Note: the PDK is modified. The flow below ran on ASAP7 with modified .lib files, in which the cells' delays, pin capacitances and power were randomly rescaled. The results are therefore not those of the original ASAP7. The other PDK files (.lef, .gds, wire RC) are unchanged.

<file path="src/rtl/alu_pkg.sv">
// rtl/alu_pkg.sv - ALU operation and operand-select types
package alu_pkg;

  typedef enum logic [3:0] {
    ALU_ADD  = 4'd0,
    ALU_SUB  = 4'd1,
    ALU_SLL  = 4'd2,
    ALU_SLT  = 4'd3,
    ALU_SLTU = 4'd4,
    ALU_XOR  = 4'd5,
    ALU_SRL  = 4'd6,
    ALU_SRA  = 4'd7,
    ALU_OR   = 4'd8,
    ALU_AND  = 4'd9
  } alu_op_t;

  typedef enum logic {
    OPR_A_RS1 = 1'b0,
    OPR_A_PC  = 1'b1
  } opr_a_sel_t;

  typedef enum logic {
    OPR_B_RS2 = 1'b0,
    OPR_B_IMM = 1'b1
  } opr_b_sel_t;

endpackage

</file>
<file path="src/rtl/fwd_mux.sv">
// rtl/fwd_mux.sv - resolves one source register from MEM/WB forwards or held data
module fwd_mux #(
  parameter int DATA_WIDTH     = 32,
  parameter int REG_ADDR_WIDTH = 5
) (
  input  logic [REG_ADDR_WIDTH-1:0] rs_addr,
  input  logic [DATA_WIDTH-1:0]     held_data,
  input  logic                      mem_we,
  input  logic [REG_ADDR_WIDTH-1:0] mem_rd,
  input  logic [DATA_WIDTH-1:0]     mem_data,
  input  logic                      wb_we,
  input  logic [REG_ADDR_WIDTH-1:0] wb_rd,
  input  logic [DATA_WIDTH-1:0]     wb_data,
  output logic [DATA_WIDTH-1:0]     fwd_data
);

  logic is_x0;
  logic mem_hit;
  logic wb_hit;

  assign is_x0   = (rs_addr == '0);
  assign mem_hit = mem_we && (mem_rd == rs_addr);
  assign wb_hit  = wb_we && (wb_rd == rs_addr);

  // MEM is younger than WB, so it wins when both match
  always_comb begin
    fwd_data = held_data;
    if (is_x0) begin
      fwd_data = '0;
    end else if (mem_hit) begin
      fwd_data = mem_data;
    end else if (wb_hit) begin
      fwd_data = wb_data;
    end
  end

endmodule

</file>
<file path="src/rtl/ex_operand_stage.sv">
// rtl/ex_operand_stage.sv - decode-to-ALU register with forwarding and operand select
module ex_operand_stage
  import alu_pkg::*;
#(
  parameter int DATA_WIDTH     = 32,
  parameter int REG_ADDR_WIDTH = 5
) (
  input  logic                      clk,
  input  logic                      rst,
  input  logic                      flush,
  input  logic                      in_valid,
  output logic                      in_ready,
  input  logic [DATA_WIDTH-1:0]     in_pc,
  input  logic [DATA_WIDTH-1:0]     in_rs1_data,
  input  logic [DATA_WIDTH-1:0]     in_rs2_data,
  input  logic [DATA_WIDTH-1:0]     in_imm,
  input  logic [REG_ADDR_WIDTH-1:0] in_rs1_addr,
  input  logic [REG_ADDR_WIDTH-1:0] in_rs2_addr,
  input  logic [REG_ADDR_WIDTH-1:0] in_rd_addr,
  input  logic                      in_rd_we,
  input  alu_op_t                   in_alu_op,
  input  opr_a_sel_t                in_a_sel,
  input  opr_b_sel_t                in_b_sel,
  input  logic                      mem_fwd_we,
  input  logic [REG_ADDR_WIDTH-1:0] mem_fwd_rd,
  input  logic [DATA_WIDTH-1:0]     mem_fwd_data,
  input  logic                      wb_fwd_we,
  input  logic [REG_ADDR_WIDTH-1:0] wb_fwd_rd,
  input  logic [DATA_WIDTH-1:0]     wb_fwd_data,
  output logic                      out_valid,
  input  logic                      out_ready,
  output alu_op_t                   out_alu_op,
  output logic [DATA_WIDTH-1:0]     out_opr_a,
  output logic [DATA_WIDTH-1:0]     out_opr_b,
  output logic [DATA_WIDTH-1:0]     out_pc,
  output logic [DATA_WIDTH-1:0]     out_rs2_val,
  output logic [REG_ADDR_WIDTH-1:0] out_rd_addr,
  output logic                      out_rd_we
);

  logic                      valid_q;
  logic [DATA_WIDTH-1:0]     pc_q;
  logic [DATA_WIDTH-1:0]     rs1_data_q;
  logic [DATA_WIDTH-1:0]     rs2_data_q;
  logic [DATA_WIDTH-1:0]     imm_q;
  logic [REG_ADDR_WIDTH-1:0] rs1_addr_q;
  logic [REG_ADDR_WIDTH-1:0] rs2_addr_q;
  logic [REG_ADDR_WIDTH-1:0] rd_addr_q;
  logic                      rd_we_q;
  alu_op_t                   alu_op_q;
  opr_a_sel_t                a_sel_q;
  opr_b_sel_t                b_sel_q;

  logic                      load;
  logic                      wb_hit_in_rs1;
  logic                      wb_hit_in_rs2;
  logic                      wb_hit_q_rs1;
  logic                      wb_hit_q_rs2;
  logic [DATA_WIDTH-1:0]     rs1_fwd;
  logic [DATA_WIDTH-1:0]     rs2_fwd;

  assign in_ready = !valid_q || out_ready;
  assign load     = in_valid && in_ready && !flush;

  assign wb_hit_in_rs1 = wb_fwd_we && (wb_fwd_rd == in_rs1_addr) && (in_rs1_addr != '0);
  assign wb_hit_in_rs2 = wb_fwd_we && (wb_fwd_rd == in_rs2_addr) && (in_rs2_addr != '0);
  assign wb_hit_q_rs1  = wb_fwd_we && (wb_fwd_rd == rs1_addr_q) && (rs1_addr_q != '0);
  assign wb_hit_q_rs2  = wb_fwd_we && (wb_fwd_rd == rs2_addr_q) && (rs2_addr_q != '0);

  always_ff @(posedge clk or posedge rst) begin
    if (rst) begin
      valid_q <= 1'b0;
    end else if (flush) begin
      valid_q <= 1'b0;
    end else if (load) begin
      valid_q <= 1'b1;
    end else if (out_ready) begin
      valid_q <= 1'b0;
    end
  end

  // The regfile write in WB lands after decode read it, so both capture and
  // hold must absorb it or the value would be gone once WB moves on.
  always_ff @(posedge clk or posedge rst) begin
    if (rst) begin
      pc_q       <= '0;
      rs1_data_q <= '0;
      rs2_data_q <= '0;
      imm_q      <= '0;
      rs1_addr_q <= '0;
      rs2_addr_q <= '0;
      rd_addr_q  <= '0;
      rd_we_q    <= 1'b0;
      alu_op_q   <= ALU_ADD;
      a_sel_q    <= OPR_A_RS1;
      b_sel_q    <= OPR_B_RS2;
    end else if (load) begin
      pc_q       <= in_pc;
      rs1_data_q <= wb_hit_in_rs1 ? wb_fwd_data : in_rs1_data;
      rs2_data_q <= wb_hit_in_rs2 ? wb_fwd_data : in_rs2_data;
      imm_q      <= in_imm;
      rs1_addr_q <= in_rs1_addr;
      rs2_addr_q <= in_rs2_addr;
      rd_addr_q  <= in_rd_addr;
      rd_we_q    <= in_rd_we;
      alu_op_q   <= in_alu_op;
      a_sel_q    <= in_a_sel;
      b_sel_q    <= in_b_sel;
    end else begin
      if (wb_hit_q_rs1) begin
        rs1_data_q <= wb_fwd_data;
      end
      if (wb_hit_q_rs2) begin
        rs2_data_q <= wb_fwd_data;
      end
    end
  end

  fwd_mux #(
    .DATA_WIDTH    (DATA_WIDTH),
    .REG_ADDR_WIDTH(REG_ADDR_WIDTH)
  ) u_fwd_rs1 (
    .rs_addr  (rs1_addr_q),
    .held_data(rs1_data_q),
    .mem_we   (mem_fwd_we),
    .mem_rd   (mem_fwd_rd),
    .mem_data (mem_fwd_data),
    .wb_we    (wb_fwd_we),
    .wb_rd    (wb_fwd_rd),
    .wb_data  (wb_fwd_data),
    .fwd_data (rs1_fwd)
  );

  fwd_mux #(
    .DATA_WIDTH    (DATA_WIDTH),
    .REG_ADDR_WIDTH(REG_ADDR_WIDTH)
  ) u_fwd_rs2 (
    .rs_addr  (rs2_addr_q),
    .held_data(rs2_data_q),
    .mem_we   (mem_fwd_we),
    .mem_rd   (mem_fwd_rd),
    .mem_data (mem_fwd_data),
    .wb_we    (wb_fwd_we),
    .wb_rd    (wb_fwd_rd),
    .wb_data  (wb_fwd_data),
    .fwd_data (rs2_fwd)
  );

  assign out_valid   = valid_q;
  assign out_alu_op  = alu_op_q;
  assign out_opr_a   = (a_sel_q == OPR_A_PC) ? pc_q : rs1_fwd;
  assign out_opr_b   = (b_sel_q == OPR_B_IMM) ? imm_q : rs2_fwd;
  assign out_pc      = pc_q;
  assign out_rs2_val = rs2_fwd;
  assign out_rd_addr = rd_addr_q;
  assign out_rd_we   = rd_we_q;

endmodule

</file>
<file path="config.mk">
export PLATFORM = asap7
export DESIGN_NAME = ex_operand_stage
export DESIGN_NICKNAME = d
export VERILOG_FILES = /design/src/rtl/alu_pkg.sv /design/src/rtl/fwd_mux.sv /design/src/rtl/ex_operand_stage.sv
export SDC_FILE = /design/constraint.sdc
export NUM_CORES = 1
export LEC_CHECK = 0
export BUFFER_PORTS_ARGS = -buffer_cell BUFx3_ASAP7_75t_R
export CORE_ASPECT_RATIO = 1.25
export CORE_MARGIN = 1
export CORE_UTILIZATION = 54
export CORNER = TC
export DETAILED_ROUTE_END_ITERATION = 8
export PLACE_DENSITY = 0.83
export SLEW_MARGIN = 0
export SYNTH_ARGS = -nofsm -noshare
export SYNTH_HDL_FRONTEND = slang
export SYNTH_HIERARCHICAL = 1
export SYNTH_MINIMUM_KEEP_SIZE = 0
export SYNTH_SLANG_ARGS = --single-unit
export TC_NLDM_LIB_FILES = /design/modified/asap7sc7p5t_AO_RVT_TT_nldm_211120.lib /design/modified/asap7sc7p5t_INVBUF_RVT_TT_nldm_220122.lib /design/modified/asap7sc7p5t_OA_RVT_TT_nldm_211120.lib /design/modified/asap7sc7p5t_SIMPLE_RVT_TT_nldm_211120.lib /design/modified/asap7sc7p5t_SEQ_RVT_TT_nldm_220123.lib
export TNS_END_PERCENT = 1
</file>
<file path="constraint.sdc">
# times in ps, capacitances in fF
create_clock -name clk -period 1275 [get_ports clk]
set_input_delay 127.5 -clock clk [delete_from_list [all_inputs] [get_ports clk]]
set_output_delay 127.5 -clock clk [all_outputs]
set_load 0.5 [all_outputs]
</file>
<file path="asap7_excerpts/config.mk">
# Some lines of asap7/config.mk
# A value set with ?= is a default, which the design's own settings replace.
export DONT_USE_CELLS          = *x1p*_ASAP7* *xp*_ASAP7*
export DONT_USE_CELLS          += SDF* ICG*
export IO_PLACER_H             ?= M4
export IO_PLACER_V             ?= M5
export PLACE_DENSITY ?= 0.60
export MIN_ROUTING_LAYER       ?= M2
export MIN_CLK_ROUTING_LAYER   ?= M4
export MAX_ROUTING_LAYER       ?= M7
</file>
<file path="asap7_excerpts/tech.lef">
# Some lines of asap7/lef/asap7_tech_1x_201209.lef
LAYER M2
  TYPE ROUTING ;
  DIRECTION HORIZONTAL ;
  WIDTH 0.018 ;
  PITCH 0.045 0.036 ;
END M2
LAYER M3
  TYPE ROUTING ;
  DIRECTION VERTICAL ;
  PITCH 0.036 ;
  WIDTH 0.018 ;
END M3
LAYER M4
  TYPE ROUTING ;
  DIRECTION HORIZONTAL ;
  PITCH 0.048 ;
  WIDTH 0.024 ;
END M4
LAYER M5
  TYPE ROUTING ;
  DIRECTION VERTICAL ;
  PITCH 0.048 ;
  WIDTH 0.024 ;
END M5
LAYER M6
  TYPE ROUTING ;
  DIRECTION HORIZONTAL ;
  PITCH 0.064 ;
  WIDTH 0.032 ;
END M6
LAYER M7
  TYPE ROUTING ;
  DIRECTION VERTICAL ;
  PITCH 0.064 ;
  WIDTH 0.032 ;
  TYPE ROUTING ;
  DIRECTION VERTICAL ;
END M7
# Some lines of asap7/lef/asap7sc7p5t_28_R_1x_220121a.lef
SITE asap7sc7p5t
  CLASS CORE ;
  SIZE 0.054 BY 0.270 ;
END asap7sc7p5t
</file>
<file path="asap7_excerpts/setRC.tcl">
# Some lines of asap7/setRC.tcl
# kohm/um and fF/um, for estimates until the routed wires are extracted.
set_layer_rc -layer M2 -resistance 4.62311E-02 -capacitance 1.84542E-01
set_layer_rc -layer M3 -resistance 3.63251E-02 -capacitance 1.53955E-01
set_layer_rc -layer M4 -resistance 2.03083E-02 -capacitance 1.89434E-01
set_layer_rc -layer M5 -resistance 1.93005E-02 -capacitance 1.71593E-01
set_layer_rc -layer M6 -resistance 1.18619E-02 -capacitance 1.76146E-01
set_layer_rc -layer M7 -resistance 1.25311E-02 -capacitance 1.47030E-01
set_wire_rc -signal -resistance 3.23151E-02 -capacitance 1.73323E-01
set_wire_rc -clock -resistance 5.13971E-02 -capacitance 1.44549E-01
</file>
<file path="asap7_excerpts/modified/cells.lib">
/* Modified .lib (not the original ASAP7 values) */
/* An excerpt, not the whole library; the values are the modified ones that the flow read. It holds,
   for a selection of cell families, the type with the most total area after synthesis of the first
   run. Some cells of the worst setup path after synthesis of the first run are included. Some of
   that path's arcs have their delay table, with only the index points near the path's slews and
   loads. Where several tables fit an arc's edges, the slowest sets its delay; tables that set no
   delay on this path are left out. Further tables are examples, with their first few index points
   only. Units and nominal conditions, the same in each file, are given once. Everything else is
   left out. */
/* /design/modified/asap7sc7p5t_AO_RVT_TT_nldm_211120.lib (modified) */
library (asap7sc7p5t_AO_RVT_TT_nldm_211120) {
  delay_model : table_lookup;
  capacitive_load_unit (1,ff);
  leakage_power_unit : "1pW";
  time_unit : "1ps";
  voltage_unit : "1V";
  input_threshold_pct_fall : 50;
  input_threshold_pct_rise : 50;
  nom_voltage : 0.7;
  output_threshold_pct_fall : 50;
  output_threshold_pct_rise : 50;
  slew_lower_threshold_pct_fall : 10;
  slew_lower_threshold_pct_rise : 10;
  slew_upper_threshold_pct_fall : 90;
  slew_upper_threshold_pct_rise : 90;
  lu_table_template (delay_template_7x7_x1) {
    variable_1 : input_net_transition;
    variable_2 : total_output_net_capacitance;
  }
  cell (AO221x1_ASAP7_75t_R) {
    area : 0.1458;
    leakage_power () {
      value : 135.802;
    }
    pin (Y) {
      direction : output;
      function : "(A1 * A2) + (B1 * B2) + (C)";
      max_capacitance : 46.08;
    }
    pin (A1) {
      direction : input;
      capacitance : 0.519101;
    }
    pin (A2) {
      direction : input;
      capacitance : 0.481367;
    }
    pin (B1) {
      direction : input;
      capacitance : 0.56962;
    }
    pin (B2) {
      direction : input;
      capacitance : 0.533449;
    }
    pin (C) {
      direction : input;
      capacitance : 0.529824;
    }
  }
  cell (AO222x2_ASAP7_75t_R) {
    area : 0.17496;
    pin (Y) {
      direction : output;
      function : "(A1 * A2) + (B1 * B2) + (C1 * C2)";
      max_capacitance : 92.16;
      timing () {
        related_pin : "B2";
        timing_sense : positive_unate;
        timing_type : combinational;
        when : "(A1 * !A2 * B1 * C1 * !C2)";
        cell_fall (delay_template_7x7_x1) {
          index_1 ("20, 40");
          index_2 ("1.44, 2.88");
          values ( \
            "66.9479, 73.377", \
            "74.4508, 80.9012" \
          );
        }
      }
    }
    pin (A1) {
      direction : input;
      capacitance : 0.602755;
    }
    pin (A2) {
      direction : input;
      capacitance : 0.566133;
    }
    pin (B1) {
      direction : input;
      capacitance : 0.598838;
    }
    pin (B2) {
      direction : input;
      capacitance : 0.548951;
    }
    pin (C1) {
      direction : input;
      capacitance : 0.648058;
    }
    pin (C2) {
      direction : input;
      capacitance : 0.600366;
    }
  }
}
/* /design/modified/asap7sc7p5t_INVBUF_RVT_TT_nldm_220122.lib (modified) */
library (asap7sc7p5t_INVBUF_RVT_TT_nldm_211120) {
  lu_table_template (delay_template_7x7_x1) {
    variable_1 : input_net_transition;
    variable_2 : total_output_net_capacitance;
  }
  cell (BUFx2_ASAP7_75t_R) {
    area : 0.0729;
    leakage_power () {
      value : 124.148;
    }
    pin (Y) {
      direction : output;
      function : "A";
      max_capacitance : 92.16;
    }
    pin (A) {
      direction : input;
      capacitance : 0.764019;
    }
  }
  cell (BUFx3_ASAP7_75t_R) {
    area : 0.08748;
    pin (Y) {
      direction : output;
      function : "A";
      max_capacitance : 92.16;
      timing () {
        related_pin : "A";
        timing_sense : positive_unate;
        timing_type : combinational;
        cell_fall (delay_template_7x7_x1) {
          index_1 ("20, 40, 80");
          index_2 ("2.88, 5.76");
          values ( \
            "37.0817, 42.7984", \
            "46.7531, 52.6594", \
            "60.1406, 66.3914" \
          );
        }
      }
    }
    pin (A) {
      direction : input;
      capacitance : 0.900314;
    }
  }
  cell (INVx1_ASAP7_75t_R) {
    area : 0.04374;
    leakage_power () {
      value : 70.5991;
    }
    pin (Y) {
      direction : output;
      function : "!A";
      max_capacitance : 46.08;
    }
    pin (A) {
      direction : input;
      capacitance : 0.77491;
    }
  }
  cell (INVx2_ASAP7_75t_R) {
    area : 0.05832;
    pin (Y) {
      direction : output;
      function : "!A";
      max_capacitance : 92.16;
      timing () {
        related_pin : "A";
        timing_sense : negative_unate;
        timing_type : combinational;
        cell_fall (delay_template_7x7_x1) {
          index_1 ("40, 80, 160, 320");
          index_2 ("1.44, 2.88");
          values ( \
            "22.6796, 31.0945", \
            "29.5909, 41.231", \
            "38.1472, 54.2471", \
            "48.1613, 70.0796" \
          );
        }
      }
    }
    pin (A) {
      direction : input;
      capacitance : 1.49101;
    }
  }
}
/* /design/modified/asap7sc7p5t_OA_RVT_TT_nldm_211120.lib (modified) */
library (asap7sc7p5t_OA_RVT_TT_nldm_211120) {
  lu_table_template (delay_template_7x7_x1) {
    variable_1 : input_net_transition;
    variable_2 : total_output_net_capacitance;
  }
  power_lut_template (power_template_7x7_x1) {
    variable_1 : input_transition_time;
    variable_2 : total_output_net_capacitance;
  }
  cell (OA211x2_ASAP7_75t_R) {
    area : 0.11664;
    leakage_power () {
      value : 171.122;
    }
    pin (Y) {
      direction : output;
      function : "(A1 * B * C) + (A2 * B * C)";
      max_capacitance : 92.16;
      timing () {
        related_pin : "C";
        timing_sense : positive_unate;
        timing_type : combinational;
        when : "(A1 * A2 * B)";
        cell_fall (delay_template_7x7_x1) {
          index_1 ("10, 20");
          index_2 ("1.44, 2.88, 5.76");
          values ( \
            "44.4451, 49.1354, 56.5415", \
            "48.4196, 53.1048, 60.4765" \
          );
        }
      }
      internal_power () {
        related_pin : "C";
        when : "(!A1 * A2 * B)";
        rise_power (power_template_7x7_x1) {
          index_1 ("5, 10, 20");
          index_2 ("1.44, 2.88, 5.76");
          values ( \
            "0.105822, 0.109298, 0.113739", \
            "0.104713, 0.108267, 0.113014", \
            "0.103924, 0.107205, 0.111666" \
          );
        }
      }
    }
    pin (A1) {
      direction : input;
      capacitance : 0.551544;
    }
    pin (A2) {
      direction : input;
      capacitance : 0.584106;
    }
    pin (B) {
      direction : input;
      capacitance : 0.445008;
    }
    pin (C) {
      direction : input;
      capacitance : 0.457033;
    }
  }
}
/* /design/modified/asap7sc7p5t_SIMPLE_RVT_TT_nldm_211120.lib (modified) */
library (asap7sc7p5t_SIMPLE_RVT_TT_nldm_211120) {
  lu_table_template (delay_template_7x7_x1) {
    variable_1 : input_net_transition;
    variable_2 : total_output_net_capacitance;
  }
  power_lut_template (power_template_7x7_x1) {
    variable_1 : input_transition_time;
    variable_2 : total_output_net_capacitance;
  }
  cell (AND2x2_ASAP7_75t_R) {
    area : 0.08748;
    leakage_power () {
      value : 208.203;
    }
    pin (Y) {
      direction : output;
      function : "(A * B)";
      max_capacitance : 92.16;
      timing () {
        related_pin : "A";
        timing_sense : positive_unate;
        timing_type : combinational;
        cell_rise (delay_template_7x7_x1) {
          index_1 ("5, 10");
          index_2 ("1.44, 2.88");
          values ( \
            "23.7421, 28.1202", \
            "25.2221, 29.5869" \
          );
        }
      }
    }
    pin (A) {
      direction : input;
      capacitance : 0.68149;
    }
    pin (B) {
      direction : input;
      capacitance : 0.742114;
    }
  }
  cell (NAND2x1_ASAP7_75t_R) {
    area : 0.08748;
    leakage_power () {
      value : 91.2355;
    }
    pin (Y) {
      direction : output;
      function : "(!A) + (!B)";
      max_capacitance : 46.08;
      timing () {
        related_pin : "A";
        timing_sense : negative_unate;
        timing_type : combinational;
        cell_rise (delay_template_7x7_x1) {
          index_1 ("5, 10");
          index_2 ("0.72, 1.44");
          values ( \
            "20.5467, 26.4158", \
            "23.9431, 30.0049" \
          );
        }
      }
    }
    pin (A) {
      direction : input;
      capacitance : 0.960478;
    }
    pin (B) {
      direction : input;
      capacitance : 0.960621;
    }
  }
  cell (NOR2x1_ASAP7_75t_R) {
    area : 0.08748;
    leakage_power () {
      value : 71.3946;
    }
    pin (Y) {
      direction : output;
      function : "(!A * !B)";
      max_capacitance : 46.08;
      timing () {
        related_pin : "A";
        timing_sense : negative_unate;
        timing_type : combinational;
        cell_rise (delay_template_7x7_x1) {
          index_1 ("5, 10");
          index_2 ("0.72, 1.44, 2.88");
          values ( \
            "15.3836, 20.0341, 29.1955", \
            "17.8759, 22.563, 31.7721" \
          );
        }
      }
      internal_power () {
        related_pin : "B";
        rise_power (power_template_7x7_x1) {
          index_1 ("5, 10, 20");
          index_2 ("0.72, 1.44");
          values ( \
            "0.214396, 0.218598", \
            "0.207599, 0.214064", \
            "0.202932, 0.206377" \
          );
        }
      }
    }
    pin (A) {
      direction : input;
      capacitance : 1.11151;
    }
    pin (B) {
      direction : input;
      capacitance : 1.12907;
    }
  }
  cell (OR2x2_ASAP7_75t_R) {
    area : 0.08748;
    leakage_power () {
      value : 156.193;
    }
    pin (Y) {
      direction : output;
      function : "(A) + (B)";
      max_capacitance : 92.16;
    }
    pin (A) {
      direction : input;
      capacitance : 0.587792;
    }
    pin (B) {
      direction : input;
      capacitance : 0.604086;
    }
  }
  cell (OR4x1_ASAP7_75t_R) {
    area : 0.10206;
    pin (Y) {
      direction : output;
      function : "(A) + (B) + (C) + (D)";
      max_capacitance : 46.08;
      timing () {
        related_pin : "A";
        timing_sense : positive_unate;
        timing_type : combinational;
        cell_fall (delay_template_7x7_x1) {
          index_1 ("10, 20");
          index_2 ("2.88, 5.76");
          values ( \
            "82.9914, 104.177", \
            "87.4324, 108.641" \
          );
        }
      }
    }
    pin (A) {
      direction : input;
      capacitance : 0.691563;
    }
    pin (B) {
      direction : input;
      capacitance : 0.640152;
    }
    pin (C) {
      direction : input;
      capacitance : 0.635421;
    }
    pin (D) {
      direction : input;
      capacitance : 0.657989;
    }
  }
  cell (TIEHIx1_ASAP7_75t_R) {
    area : 0.04374;
    leakage_power () {
      value : 1.50815;
    }
    pin (H) {
      direction : output;
      function : "1";
    }
  }
  cell (XOR2x2_ASAP7_75t_R) {
    area : 0.16038;
    leakage_power () {
      value : 318.262;
    }
    pin (Y) {
      direction : output;
      function : "(A * !B) + (!A * B)";
      max_capacitance : 92.16;
      timing () {
        related_pin : "A";
        timing_sense : positive_unate;
        timing_type : combinational;
        when : "!B";
        cell_rise (delay_template_7x7_x1) {
          index_1 ("5, 10, 20");
          index_2 ("1.44, 2.88, 5.76");
          values ( \
            "26.8769, 31.4351, 39.2471", \
            "28.2844, 32.8394, 40.6513", \
            "30.8941, 35.428, 43.2126" \
          );
        }
      }
    }
    pin (A) {
      direction : input;
      capacitance : 1.30759;
    }
    pin (B) {
      direction : input;
      capacitance : 1.38028;
    }
  }
}
/* /design/modified/asap7sc7p5t_SEQ_RVT_TT_nldm_220123.lib (modified) */
library (asap7sc7p5t_SEQ_RVT_TT_nldm_220123) {
  lu_table_template (delay_template_7x7) {
    variable_1 : input_net_transition;
    variable_2 : total_output_net_capacitance;
  }
  power_lut_template (passive_power_template_7x1) {
    variable_1 : input_transition_time;
  }
  cell (DFFASRHQNx1_ASAP7_75t_R) {
    area : 0.37908;
    leakage_power () {
      value : 343.38;
    }
    pin (QN) {
      direction : output;
      function : "IQN";
      max_capacitance : 46.08;
      timing () {
        related_pin : "CLK";
        timing_sense : non_unate;
        timing_type : rising_edge;
        cell_fall (delay_template_7x7) {
          index_1 ("5, 10");
          index_2 ("2.88, 5.76");
          values ( \
            "73.2655, 87.9034", \
            "75.1505, 89.7882" \
          );
        }
      }
    }
    pin (CLK) {
      direction : input;
      capacitance : 0.541592;
      internal_power () {
        when : "(!D * !RESETN * !SETN * !QN)";
        rise_power (passive_power_template_7x1) {
          index_1 ("5, 10");
          values ( \
            "0.232302, 0.229774" \
          );
        }
      }
    }
    pin (D) {
      direction : input;
      capacitance : 0.657164;
    }
    pin (RESETN) {
      direction : input;
      capacitance : 0.865554;
    }
    pin (SETN) {
      direction : input;
      capacitance : 1.26296;
    }
    ff (IQN,IQNN) {
      clear : "!SETN";
      clocked_on : "CLK";
      next_state : "!D";
      preset : "!RESETN";
    }
  }
}
</file>
(results with the modified .lib)
## The excerpt's cells in the synthesized netlist of the first run

Cells by type:

| cell type | number | area of all instances (um^2) |
|---|---|---|
| DFFASRHQNx1 | 151 | 57.241 |
| OA211x2 | 130 | 15.163 |
| NOR2x1 | 129 | 11.285 |
| AO221x1 | 65 | 9.477 |
| OR2x2 | 108 | 9.448 |
| INVx1 | 136 | 5.949 |
| AND2x2 | 64 | 5.599 |
| BUFx2 | 75 | 5.468 |
| NAND2x1 | 48 | 4.199 |
| XOR2x2 | 17 | 2.726 |
| BUFx3 | 26 | 2.274 |
| OR4x1 | 6 | 0.612 |
| AO222x2 | 2 | 0.350 |
| INVx2 | 2 | 0.117 |
| TIEHIx1 | 1 | 0.044 |
| other types (22) | 336 | 36.946 |
| all cells | 1,296 | 166.897 |

## Slew, load and delay along the worst setup path after synthesis of the first run

OpenSTA, ideal clock, no wires.

- Kind: reg-to-output
- Launch clock arrival: 0.0 ps

Arcs:

| cell type | timing arc | edge in and out | input slew (ps) | fanout | load (fF) | cell delay (ps) |
|---|---|---|---|---|---|---|
| DFFASRHQNx1 | CLK->QN | rise->fall | 0.0 | 4 | 3.84 | 76.3 |
| INVx1 | A->Y | fall->rise | 48.3 | 4 | 3.97 | 63.2 |
| INVx2 | A->Y | rise->fall | 80.1 | 2 | 1.79 | 32.4 |
| AO222x2 | B2->Y | fall->fall | 38.2 | 1 | 0.69 | 70.4 |
| OR4x1 | A->Y | fall->fall | 20.0 | 5 | 3.66 | 93.2 |
| BUFx3 | A->Y | fall->fall | 64.9 | 10 | 4.81 | 59.2 |
| AO221x1 | A2->Y | fall->fall | 26.6 | 1 | 0.45 | 47.7 |
| OA211x2 | C->Y | fall->fall | 15.6 | 1 | 0.63 | 44.0 |
| AO21x1 | A2->Y | fall->fall | 14.7 | 1 | 0.50 | 30.2 |

- Arrival time: 516.6 ps
- Required time: 1,147.5 ps
- Slack: 630.9 ps

(results with the modified .lib)
==> summary.md, run 1 <==
| Metric | Value |
|---|---|
| Endpoint class of the critical path | `primary output` |
| Port bufs | `370` |
| Die Area | `about 380 µm²` |
| GRT Residual Overflow | `0` |
| Combinational Power Share | `43.2%` |
| Vias in the first global route | `13750` |
| CTS max path bufs | `2` |
| Clock Skews | `roughly 11 ps` |
| Cell Pwr Density | `2288 mW/mm²` |
| Part of the cycle the worst path needs | `about four fifths` |
| Share of cells above drive strength 1 | `51.97%` |
| Maximum vdd drop | `1047 µV` |
| Initial core utilization | `54.82%` |
| Drt pass-1 iters | `4` |
| Postcts setup bufs | `0` |
| Top_reg_cell synth | `DFFASRHQNx1` |
| Sequential-to-total area share from yosys stat | `34.30%` |
| Setup TNS | `0 ps` |
| M3 WL post-DR | `roughly 2400 µm` |
| Hold Vio Cnt, Final | `0` |
| Reg2reg setup slack | `around 540 ps` |
| CTS resizes | `0` |
| Max Freq | `999.7 MHz` |
| Core outline area | `304.4 µm²` |
| M2 Routed Length | `roughly 1500 µm` |
| CP required | `1148 ps` |
| CP max FO | `19` |
| RSZ-0062 raised after global routing | `false` |
| Die X | `17.72 µm` |
| R2R cell count | `7` |
| Top sig layer | `M5` |
| Syn_area_per_cell | `0.1288 µm²` |
| Worst Hold Margin | `6.586 ps` |
| Worst Hold Class | `primary input to asynchronous set/reset pin` |
| Worst-path cell chain | `INVx1, INVx1, AO22x1, OR4x1, BUFx3, AO221x1, OA211x2, AO21x1, BUFx3` |
| Post-route DRC | `0` |
| Post-synthesis register bit count | `151` |
| Post-Syn Instances | `between 1000 and 1500` |
| Row count | `72` |
| Netlist Area Pre-Place | `166.9 µm²` |
| Area Overhead vs Synth | `26.80%` |
| Wire per inst | `2.550 µm` |
| RR Startpoint | `out_valid` |
| Routability cong. | `0.5887` |
| Yosys warns | `34` |
| Most frequent cells in the layout | `BUFx3 (391), DFFASRHQNx1 (151), TIEHIx1 (151)` |
| Clock power share | `25.1%` |
| Sw Share | `40.15%` |
| I/O pin count | `371` |
| Sink Count | `151` |
| Pre-CTS setup slack | `458.6 ps` |
| Reg power frac | `31.7%` |
| Worst setup path category | `flip-flop to primary output` |
| Max-slew violation count | `0` |
| Setup ws final | `approximately 270 ps` |
| Cell family contributing the most delay on the critical path | `buffers and inverters` |
| CTS tree | `built` |
| Total Routed Length | `4964 µm` |
| Drt first-iter violations | `412` |
| Clock-pin slew on the worst setup and hold paths | `between 30 and 40 ps` |
| Status | `complete, no violations` |
| RR Endpoint | `rs1_data_q[28]` |
| TritonCTS Buffers | `17` |
| Slew headroom | `3.520%` |
| Worst-Margin Slew | `308.7 ps` |
| Crit path arrival time | `873 ps` |
| Clk root buf | `BUFx4` |
| Clock Latency Late Sink | `163 ps` |
| Antenna-violating nets left | `0` |
| Max Cap Viol | `0` |
| Internal Power | `roughly 0.00029 W` |
| Leakage power | `roughly 170 nW` |
| Startpoint types | `flip-flop` |
| Total GRT Usage | `15.35%` |
| Pin count of the biggest net entering global routing | `75` |
| M4 wire length | `738 µm` |
| Commonest non-fill, non-tap cell in the layout | `BUFx3` |
| Post-synth ARST share | `100.0%` |
| Total vias in the final route | `14940` |
| Die height | `21.66 µm` |
| Min Tclk post-route | `about 1000 ps` |
| Max stage delay on crit path | `158 ps` |
| Setup Viol. Count Final | `0` |
| Net Switching | `0.0001945 W` |
| DP HPWL | `3540 µm` |
| Via-to-Cell Ratio | `7.671` |
| Antenna Cells | `0` |
| Worst-path cell with the longest stage delay | `OR4x1` |
| # H-tree levels | `4` |
| Yosys cell types | `37` |
| Nets | `a little over 2000` |
| Crit path buffers/inverters | `4` |
| First-pass GRT wire length | `7453 µm` |
==> logic make-up after synthesis <==
logic type,after synthesis,synth area share (%)
buf+inv,253,9.260
xor+xnor,29,2.787
compound gates,423,30.05
other cells,1,0.02621
simple gates,439,23.58
flops,151,34.30
==> area by class of cell <==
| cell class | count | area, µm² |
|---|---|---|
| Sequential cell | 151 | 57.24 |
| Timing Repair Buffer | 440 | 38.07 |
| Tap cell | 144 | 4.199 |
| Multi-Input combinational cell | 891 | 94.16 |
| Tie cell | 151 | 6.605 |
| Inverter | 138 | 6.109 |
| Clock buffer | 24 | 4.622 |
| Fill cell | 1652 | 92.80 |
| Clock inverter | 8 | 0.6269 |
==> registers in the layout (all words and copies together), names as in the netlist, 4 cells and up <==
signal	count
out_rd_addr	5
rs2_data_q	32
out_alu_op	4
rs2_addr_q	5
imm_q	32
rs1_data_q	32
rs1_addr_q	5
out_pc	32
==> through the flow <==
step	instance area, µm²	power (W)	std cells	util (%)
global route	211.6	0.0005004	1947	69.52
detailed placement	203.1	0.0003617	1870	66.71
global placement	203.1	0.0003599	1870	66.71
finish	211.6	0.0004843	1947	69.52
CTS	211.6	0.0004839	1947	69.52
floorplan	173.5	0.0002923	1446	-
==> cell usage after synthesis (all sizes together) (3+ instances only) <==
cell type,instances,share of area (%)
AND2,64,3.4
AO21,66,3.5
AO221,65,5.7
AOI22,32,2.8
BUF,115,5.6
DFFASRHQN,151,34
INV,138,3.6
NAND2,49,2.6
NOR2,130,6.8
NOR3,5,0.48
OA21,89,5.4
OA211,130,9.1
OA22,32,2.8
OR2,108,5.7
OR3,70,3.7
OR4,6,0.37
OR5,3,0.21
XNOR2,12,1.2
XOR2,17,1.6
==> per-layer routing <==
layer	track usage, %	vias up
M6	0	0
M7	0	-
M2	31.38	7982
M1	-	5349
M3	31.78	1348
M4	5.967	257
M5	6.117	0
==> power groups by stage <==
stage,registers (W),clock network [W],logic [W]
CTS,0.000153,0.000122,0.000208
detailed placement,0.000157,0,0.000205
global placement,0.000156,0,0.000204
floorplan,0.000156,0,0.000137
finish,0.000153,0.000122,0.000209
global route,0.000155,0.000127,0.000219
==> worst max path at each step <==
stage / from / to / slack, ps / depth (start not counted)
3_3_place_gp: wb_fwd_rd[0] / out_opr_b[16] / 467 / 9
2_1_floorplan: rst / a_sel_q / 268 / 1
4_1_cts: rs2_addr_q[0] / out_opr_b[25] / 283 / 9
5_1_grt: rs2_addr_q[0] / out_opr_b[25] / 252 / 9
3_5_place_dp: wb_fwd_rd[4] / out_opr_b[22] / 459 / 9
6_report: rs2_addr_q[4] / out_opr_b[25] / 275 / 9
==> repair_timing <==
action,CTS,global route
endpoints found under the setup margin,0,0
hold buffers,45,0
endpoints found under the hold margin,44,0
(Power assumes the default switching activity.)
==> inputs of run 2 (changes only) <==
ABC_AREA = 1   (was not set)
PLACE_DENSITY = 0.81   (was 0.83)
clock period = 940 ps   (was 1275 ps; I/O delays follow)
(results with the modified .lib)
==> summary.md, run 2 <==
| Metric | Value |
|---|---|
| CTS tree | `built` |
| CP Depth | `9 (unchanged)` |
| Startpoint types | `flip-flop` |
| Antenna-violating nets left | `0 (unchanged)` |
| Synth top area share | `29.02% (-5.3 points)` |
| Top_reg_cell synth | `DFFASRHQNx1` |
| Leakage power | `219.8 nW (+27%)` |
| Area Overhead vs Synth | `31.54%` |
| Cell family contributing the most delay on the critical path | `buffers and inverters` |
| Max Cap Viol | `0 (unchanged)` |
| CTS max path bufs | `2 (unchanged)` |
| Initial core utilization | `54.88% (+0.062 points)` |
| Worst-Margin Slew | `277.7 ps (-31.06 ps)` |
| Endpoint class of the critical path | `primary output` |
| Most frequent cell after synthesis | `INVx1` |
| Netlist Area Pre-Place | `197.2 µm² (+18%)` |
| Post-route DRC | `0 (unchanged)` |
| Post-synthesis register bit count | `151 (unchanged)` |
| Drt pass-1 iters | `5 (+1)` |
| Total GRT Usage | `15.58% (+0.23 points)` |
| Wire per inst | `2.235 µm (-12%)` |
| Postcts setup bufs | `0 (unchanged)` |
| Post-synth ARST share | `100.0% (unchanged)` |
| I/O pin count | `371 (unchanged)` |
| Vias in the first global route | `16380 (+19%)` |
| Syn_area_per_cell | `0.1201 µm² (-6.7%)` |
| Part of the cycle the worst path needs | `95.33%` |
| CP max FO | `33 (+14)` |
| Setup Viol. Count Final | `0 (unchanged)` |
| Clock-pin slew on the worst setup and hold paths | `31 ps (about the same)` |
| Max-slew violation count | `0 (unchanged)` |
| RR Startpoint | `rs1_addr_q[3]` |
| Hold Vio Cnt, Final | `0 (unchanged)` |
| Worst setup path category | `flip-flop to primary output` |
| Routability cong. | `0.6014 (+2.2%)` |
| Most frequent cells in the layout | `BUFx3 (384), INVx1 (382), BUFx2 (298)` |
| Share of cells above drive strength 1 | `41.63% (-10 points)` |
| Drt first-iter violations | `266 (-35%)` |
| Clock Latency Late Sink | `162 ps (about the same)` |
| Status | `complete, no violations` |
| First-pass GRT wire length | `8723 µm (+17%)` |
| Sequential-to-total area share from yosys stat | `29.02% (-5.3 points)` |
| Pin count of the biggest net entering global routing | `78 (+4.0%)` |
| Clk root buf | `BUFx4` |
| Antenna Cells | `0 (unchanged)` |
| Die height | `23.37 µm (+7.9%)` |
| Yosys cell types | `31 (-16%)` |
| Row count | `78 (+8.3%)` |
| Crit path buffers/inverters | `3 (-1)` |
| Slew headroom | `13.23% (+9.7 points)` |
| Net Switching | `0.0003914 W (+100%)` |
| Synth area leader | `DFFASRHQNx1` |
| Port bufs | `370 (unchanged)` |
| Commonest non-fill, non-tap cell in the layout | `BUFx3` |
| Combinational Power Share | `54.3% (+11 points)` |
| Ranking of synthesized cells by area | `DFFASRHQNx1 (29%), OAI21x1 (14%), INVx1 (8.5%)` |
| Reg power frac | `24.5% (-7.2 points)` |
| DP HPWL | `4186 µm (+18%)` |
| Power Total | `0.0008429 W (+74%)` |
| Core outline area | `359.4 µm² (+18%)` |
| Internal Power | `0.0004513 W (+56%)` |
| Via-to-Cell Ratio | `6.856 (-11%)` |
| Max stage delay on crit path | `120 ps (-38 ps)` |
| Crit path arrival time | `802 ps (-71 ps)` |
| Top post-synthesis cells by count | `INVx1 (383), OAI21x1 (229), AO21x1 (182), DFFASRHQNx1 (151), NOR2x1 (120)` |
| Worst Setup SP | `rs2_addr_q[0]` |
| GRT Residual Overflow | `0 (unchanged)` |
| Maximum vdd drop | `1483 µV (+42%)` |
| Hold depth | `4` |
| Yosys warns | `34 (unchanged)` |
| TritonCTS Buffers | `17 (unchanged)` |
| Worst Hold Class | `primary input to flip-flop` |
| Die Area | `446.1 µm² (+16%)` |
| Min Tclk post-route | `896.1 ps` |
| Setup ws final | `43.93 ps (-230.7 ps)` |
| Nets | `2618 (+30%)` |
| Clock Skews | `10.81 ps (-0.6391 ps)` |
| Setup TNS | `0 ps (unchanged)` |
| CP required | `846 ps (-301 ps)` |
| Pre-CTS setup slack | `237.3 ps (-221.3 ps)` |
| Post-Syn Instances | `1642 (+27%)` |
| HP Start | `in_rd_we` |
| Worst-path cell with the longest stage delay | `INVx11` |
| Sw Share | `46.44% (+6.3 points)` |
| Sink Count | `151 (unchanged)` |
| Worst-path cell chain | `INVx1, XNOR2x2, AND3x1, AND2x6, INVx11, OAI21x1, AND2x4, AO21x1, BUFx3` |
| Total vias in the final route | `17520 (+17%)` |
| RSZ-0062 raised after global routing | `false` |
| Clock power share | `21.2% (-3.9 points)` |
| Die X | `19.09 µm (+7.7%)` |
| # H-tree levels | `4 (unchanged)` |
| Max Freq | `1116 MHz` |
| Cell Pwr Density | `3249 mW/mm² (+42%)` |
| Total Routed Length | `5712 µm (+15%)` |
| R2R cell count | `9 (+2)` |
-- run 2: what timing repair did --
action | CTS | global route
gates resized for setup | 0 | 0
hold buffers | 297 | 1
endpoints found under the hold margin | 210 | 10
-- run 2: worst paths after layout --
path / end / slack (ps)
worst max-delay path: out_opr_b[10] / 44
worst max register to register: rs1_data_q[4] / 232
worst min register to register: out_rd_we / 101
worst min-delay path: out_rd_we / 12
max in group asynchronous: rs1_addr_q[3] / 658
min in group asynchronous: imm_q[0] / 22
-- run 2: metrics by stage --
| step | hold WS, ps | cell area (µm²) | utilization, % | instances |
|---|---|---|---|---|
| 4_1_cts | 0.6728 | 259.4 | 72.18 | 2555 |
| 3_5_place_dp | 87.29 | 231.9 | 64.53 | 2226 |
| 5_1_grt | 2.841 | 259.5 | 72.20 | 2556 |
| 3_3_place_gp | 86.60 | 231.9 | 64.53 | 2226 |
| 2_1_floorplan | 84.64 | 203.8 | - | 1792 |
| 6_report | 11.66 | 259.5 | 72.20 | 2556 |
-- run 2: area by class of cell --
| type | instances | area, µm² |
|---|---|---|
| Tap cell | 156 | 4.549 |
| Clock buffer | 26 | 5.234 |
| Tie cell | 151 | 6.605 |
| Fill cell | 1819 | 99.92 |
| Clock inverter | 6 | 0.5978 |
| Multi-Input combinational cell | 986 | 110.9 |
| Inverter | 387 | 17.44 |
| Timing Repair Buffer | 693 | 56.92 |
| Sequential cell | 151 | 57.24 |
-- run 2: kinds of logic (layout without fill, tap and decap cells) --
family                 count (synthesis)  count (layout)  share of synthesized area (%)
flip-flops                           151             151                          29.02
AO/OA/AOI/OAI                        554             554                          33.46
buffers and inverters                504            1112                          14.75
XOR/XNOR                              28              28                          2.292
AND/OR/NAND/NOR                      404             404                          20.45
other                                  1             151                        0.02218
-- run 2: power groups by stage --
stage          Clock [W]  Combinational, W  Sequential, W
2_1_floorplan          0          0.000316       0.000207
3_3_place_gp           0          0.000420       0.000210
3_5_place_dp           0          0.000424       0.000210
4_1_cts         0.000180          0.000454       0.000206
5_1_grt         0.000185          0.000479       0.000209
6_report        0.000179          0.000457       0.000207
-- run 2: tightest hold or removal path: cells and delay by family --
kind	cells	cell delay, ps
AND/OR/NAND/NOR	1	24
AO/OA/AOI/OAI	1	26
buffers and inverters	2	50
-- run 2: per-layer routing --
metal  part of all wire (%)  vias to the layer above  routed length, µm  track usage, %
M1                        -                     6543                  -               -
M2                       32                     9218               1803           34.09
M3                       49                     1491               2791           32.25
M4                       14                      269                801           4.238
M5                      5.5                        2                316           5.622
M6                        0                        0                  0               0
M7                        0                        -                  0               0
==> inputs of run 3 (changes only) <==
ABC_AREA = not set   (was 1)
PLACE_DENSITY = 0.83   (was 0.81)
clock period = 1100 ps   (was 940 ps; I/O delays follow)
(results with the modified .lib)
==> summary.md, run 3 (synthesized netlist as in run 1, its figures left out) <==
| Metric | Value |
|---|---|
| Routability cong. | `0.5807 (-3.4%)` |
| Maximum vdd drop | `1156 µV (-22%)` |
| M2 Routed Length | `1507 µm (-16%)` |
| Worst-path cell with the longest stage delay | `OR4x1` |
| Wire per inst | `2.532 µm (+13%)` |
| Pin count of the biggest net entering global routing | `94 (+21%)` |
| Utilization after layout | `70.50% (-1.7 points)` |
| Status | `complete, no violations` |
| Total GRT Usage | `15.34% (-0.24 points)` |
| Worst-Margin Slew | `278.2 ps (+0.5246 ps)` |
| Top sig layer | `M5` |
| Commonest non-fill, non-tap cell in the layout | `BUFx3` |
| Setup Viol. Count Final | `0 (unchanged)` |
| Vias in the first global route | `13930 (-15%)` |
| Worst Hold Class | `primary input to flip-flop` |
| Via-to-Cell Ratio | `7.654 (+12%)` |
| Min Tclk post-route | `979.9 ps` |
| Nets | `2058 (-21%)` |
| Clock-pin slew on the worst setup and hold paths | `30 ps (about the same)` |
| Hold depth | `3 (-1)` |
| Drt pass-1 iters | `6 (+1)` |
| Clock Latency Late Sink | `162 ps (about the same)` |
| Reg2reg setup slack | `377 ps (+145 ps)` |
| Share of cells above drive strength 1 | `52.93% (+11 points)` |
| Die Area | `383.8 µm² (-14%)` |
| Post-route DRC | `0 (unchanged)` |
| Hold Path End | `rs1_addr_q[0]` |
| CP max FO | `19 (-42%)` |
| Slew headroom | `13.06% (-0.16 points)` |
| Setup TNS | `0 ps (unchanged)` |
| Max stage delay on crit path | `159 ps (+39 ps)` |
| Worst-path cell chain | `INVx1, INVx1, AO22x1, OR4x1, BUFx3, AO221x1, OA211x2, AO21x1, BUFx3` |
| First-pass GRT wire length | `7451 µm (-15%)` |
| Core outline area | `304.4 µm² (-15%)` |
| Part of the cycle the worst path needs | `89.08%` |
| I/O pin count | `371 (unchanged)` |
| Max-slew violation count | `0 (unchanged)` |
| Area Overhead vs Synth | `28.59%` |
| Sink Count | `151 (unchanged)` |
| TritonCTS Buffers | `17 (unchanged)` |
| Total Routed Length | `5023 µm (-12%)` |
| R2R cell count | `7 (-2)` |
| GRT Residual Overflow | `0 (unchanged)` |
| Max Cap Viol | `0 (unchanged)` |
| Endpoint class of the critical path | `primary output` |
| Worst Hold Margin | `10.41 ps (-1.252 ps)` |
| Hold-fix buffers, CTS | `57 (-81%)` |
| Die height | `21.66 µm (-7.3%)` |
| CTS tree | `built` |
| Hold Vio Cnt, Final | `0 (unchanged)` |
| CTS max path bufs | `2 (unchanged)` |
| Total vias in the final route | `15190 (-13%)` |
| CP required | `990 ps (+144 ps)` |
| Crit path arrival time | `870 ps (+68 ps)` |
| Port bufs | `370 (unchanged)` |
| CTS resizes | `0 (unchanged)` |
| Cell family contributing the most delay on the critical path | `buffers and inverters` |
| Drt first-iter violations | `374 (+41%)` |
| Die X | `17.72 µm (-7.2%)` |
| Startpoint types | `flip-flop` |
| Leakage power | `176.3 nW (-20%)` |
| M4 wire length | `731 µm (-8.7%)` |
| Antenna Cells | `0 (unchanged)` |
| M3 WL post-DR | `2460 µm (-12%)` |
| Antenna-violating nets left | `0 (unchanged)` |
| Initial core utilization | `54.82% (-0.062 points)` |
| Fillers | `1557 (-14%)` |
| Cell Pwr Density | `2636 mW/mm² (-19%)` |
| Crit path buffers/inverters | `4 (+1)` |
| # H-tree levels | `4 (unchanged)` |
| Clk root buf | `BUFx4` |
| Row count | `72 (-7.7%)` |
| Clock Skews | `10.47 ps (-0.3371 ps)` |
| HP Start | `in_rs1_addr[0]` |
| RSZ-0062 raised after global routing | `false` |
| Postcts setup bufs | `0 (unchanged)` |
| RR Startpoint | `out_valid` |
| RR Endpoint | `rs1_data_q[24]` |
| Most frequent cells in the layout | `BUFx3 (390), DFFASRHQNx1 (151), TIEHIx1 (151)` |
| DP HPWL | `3502 µm (-16%)` |
| Worst setup path category | `flip-flop to primary output` |
| Max Freq | `1021 MHz` |
[run 3: changes by cell type in the layout (fill, tap and decap cells not counted), sizes merged, moves of 66 or more]
cell,before,now
INV,393,145
OAI21,229,2
BUF,719,502
OA211,0,130
AO21,182,66
OR2,0,108
AND2,164,64
OA21,3,89
OR3,0,70
AOI21,69,1
AND4,68,2
[run 3: worst max path at each step]
stage / start / endpoint / depth (start not counted)
2_1_floorplan: rst / a_sel_q / 1
3_3_place_gp: rs1_addr_q[0] / out_opr_a[28] / 9
3_5_place_dp: rs1_addr_q[0] / out_opr_a[24] / 9
4_1_cts: rs1_addr_q[0] / out_opr_a[27] / 9
5_1_grt: rs1_addr_q[0] / out_opr_a[27] / 9
6_report: rs1_addr_q[0] / out_opr_a[27] / 9
[run 3: area by class of cell]
cell class | instances | area, µm² | area share, %
Clock buffer | 25 | 4.768 | 2.221
Timing Repair Buffer | 477 | 40.97 | 19.09
Tap cell | 144 | 4.199 | 1.957
Inverter | 138 | 6.109 | 2.846
Clock inverter | 7 | 0.5686 | 0.2649
Sequential cell | 151 | 57.24 | 26.67
Tie cell | 151 | 6.605 | 3.077
Multi-Input combinational cell | 891 | 94.16 | 43.87
[run 3: through the flow]
stage          worst slack, ps  cell area, µm²   power, W  cells
5_1_grt                  96.77           214.6  0.0005828   1984
6_report                 120.1           214.6  0.0005657   1984
2_1_floorplan            110.5           173.5  0.0003387   1446
3_5_place_dp             302.7           203.2  0.0004191   1870
4_1_cts                  123.6           212.6  0.0005624   1959
3_3_place_gp             311.3           203.2  0.0004168   1870
[run 3: where the power goes]
part           total (W)  internal, W  switching (W)
logic           0.000246     0.000118       0.000129
registers       0.000176     0.000158      0.0000181
clock network   0.000143    0.0000629      0.0000804
total           0.000566     0.000338       0.000227
[run 3: worst min-delay path, cell delays in order]
cell and delay (ps):
BUFx2 24, BUFx3 31, OA21x2 28
[run 3: metal layers]
metal	vias to the layer above	global-route usage, %
M7	-	0
M6	0	0
M5	0	6.319
M4	257	5.726
M3	1413	31.70
M2	8092	31.53
M1	5423	-
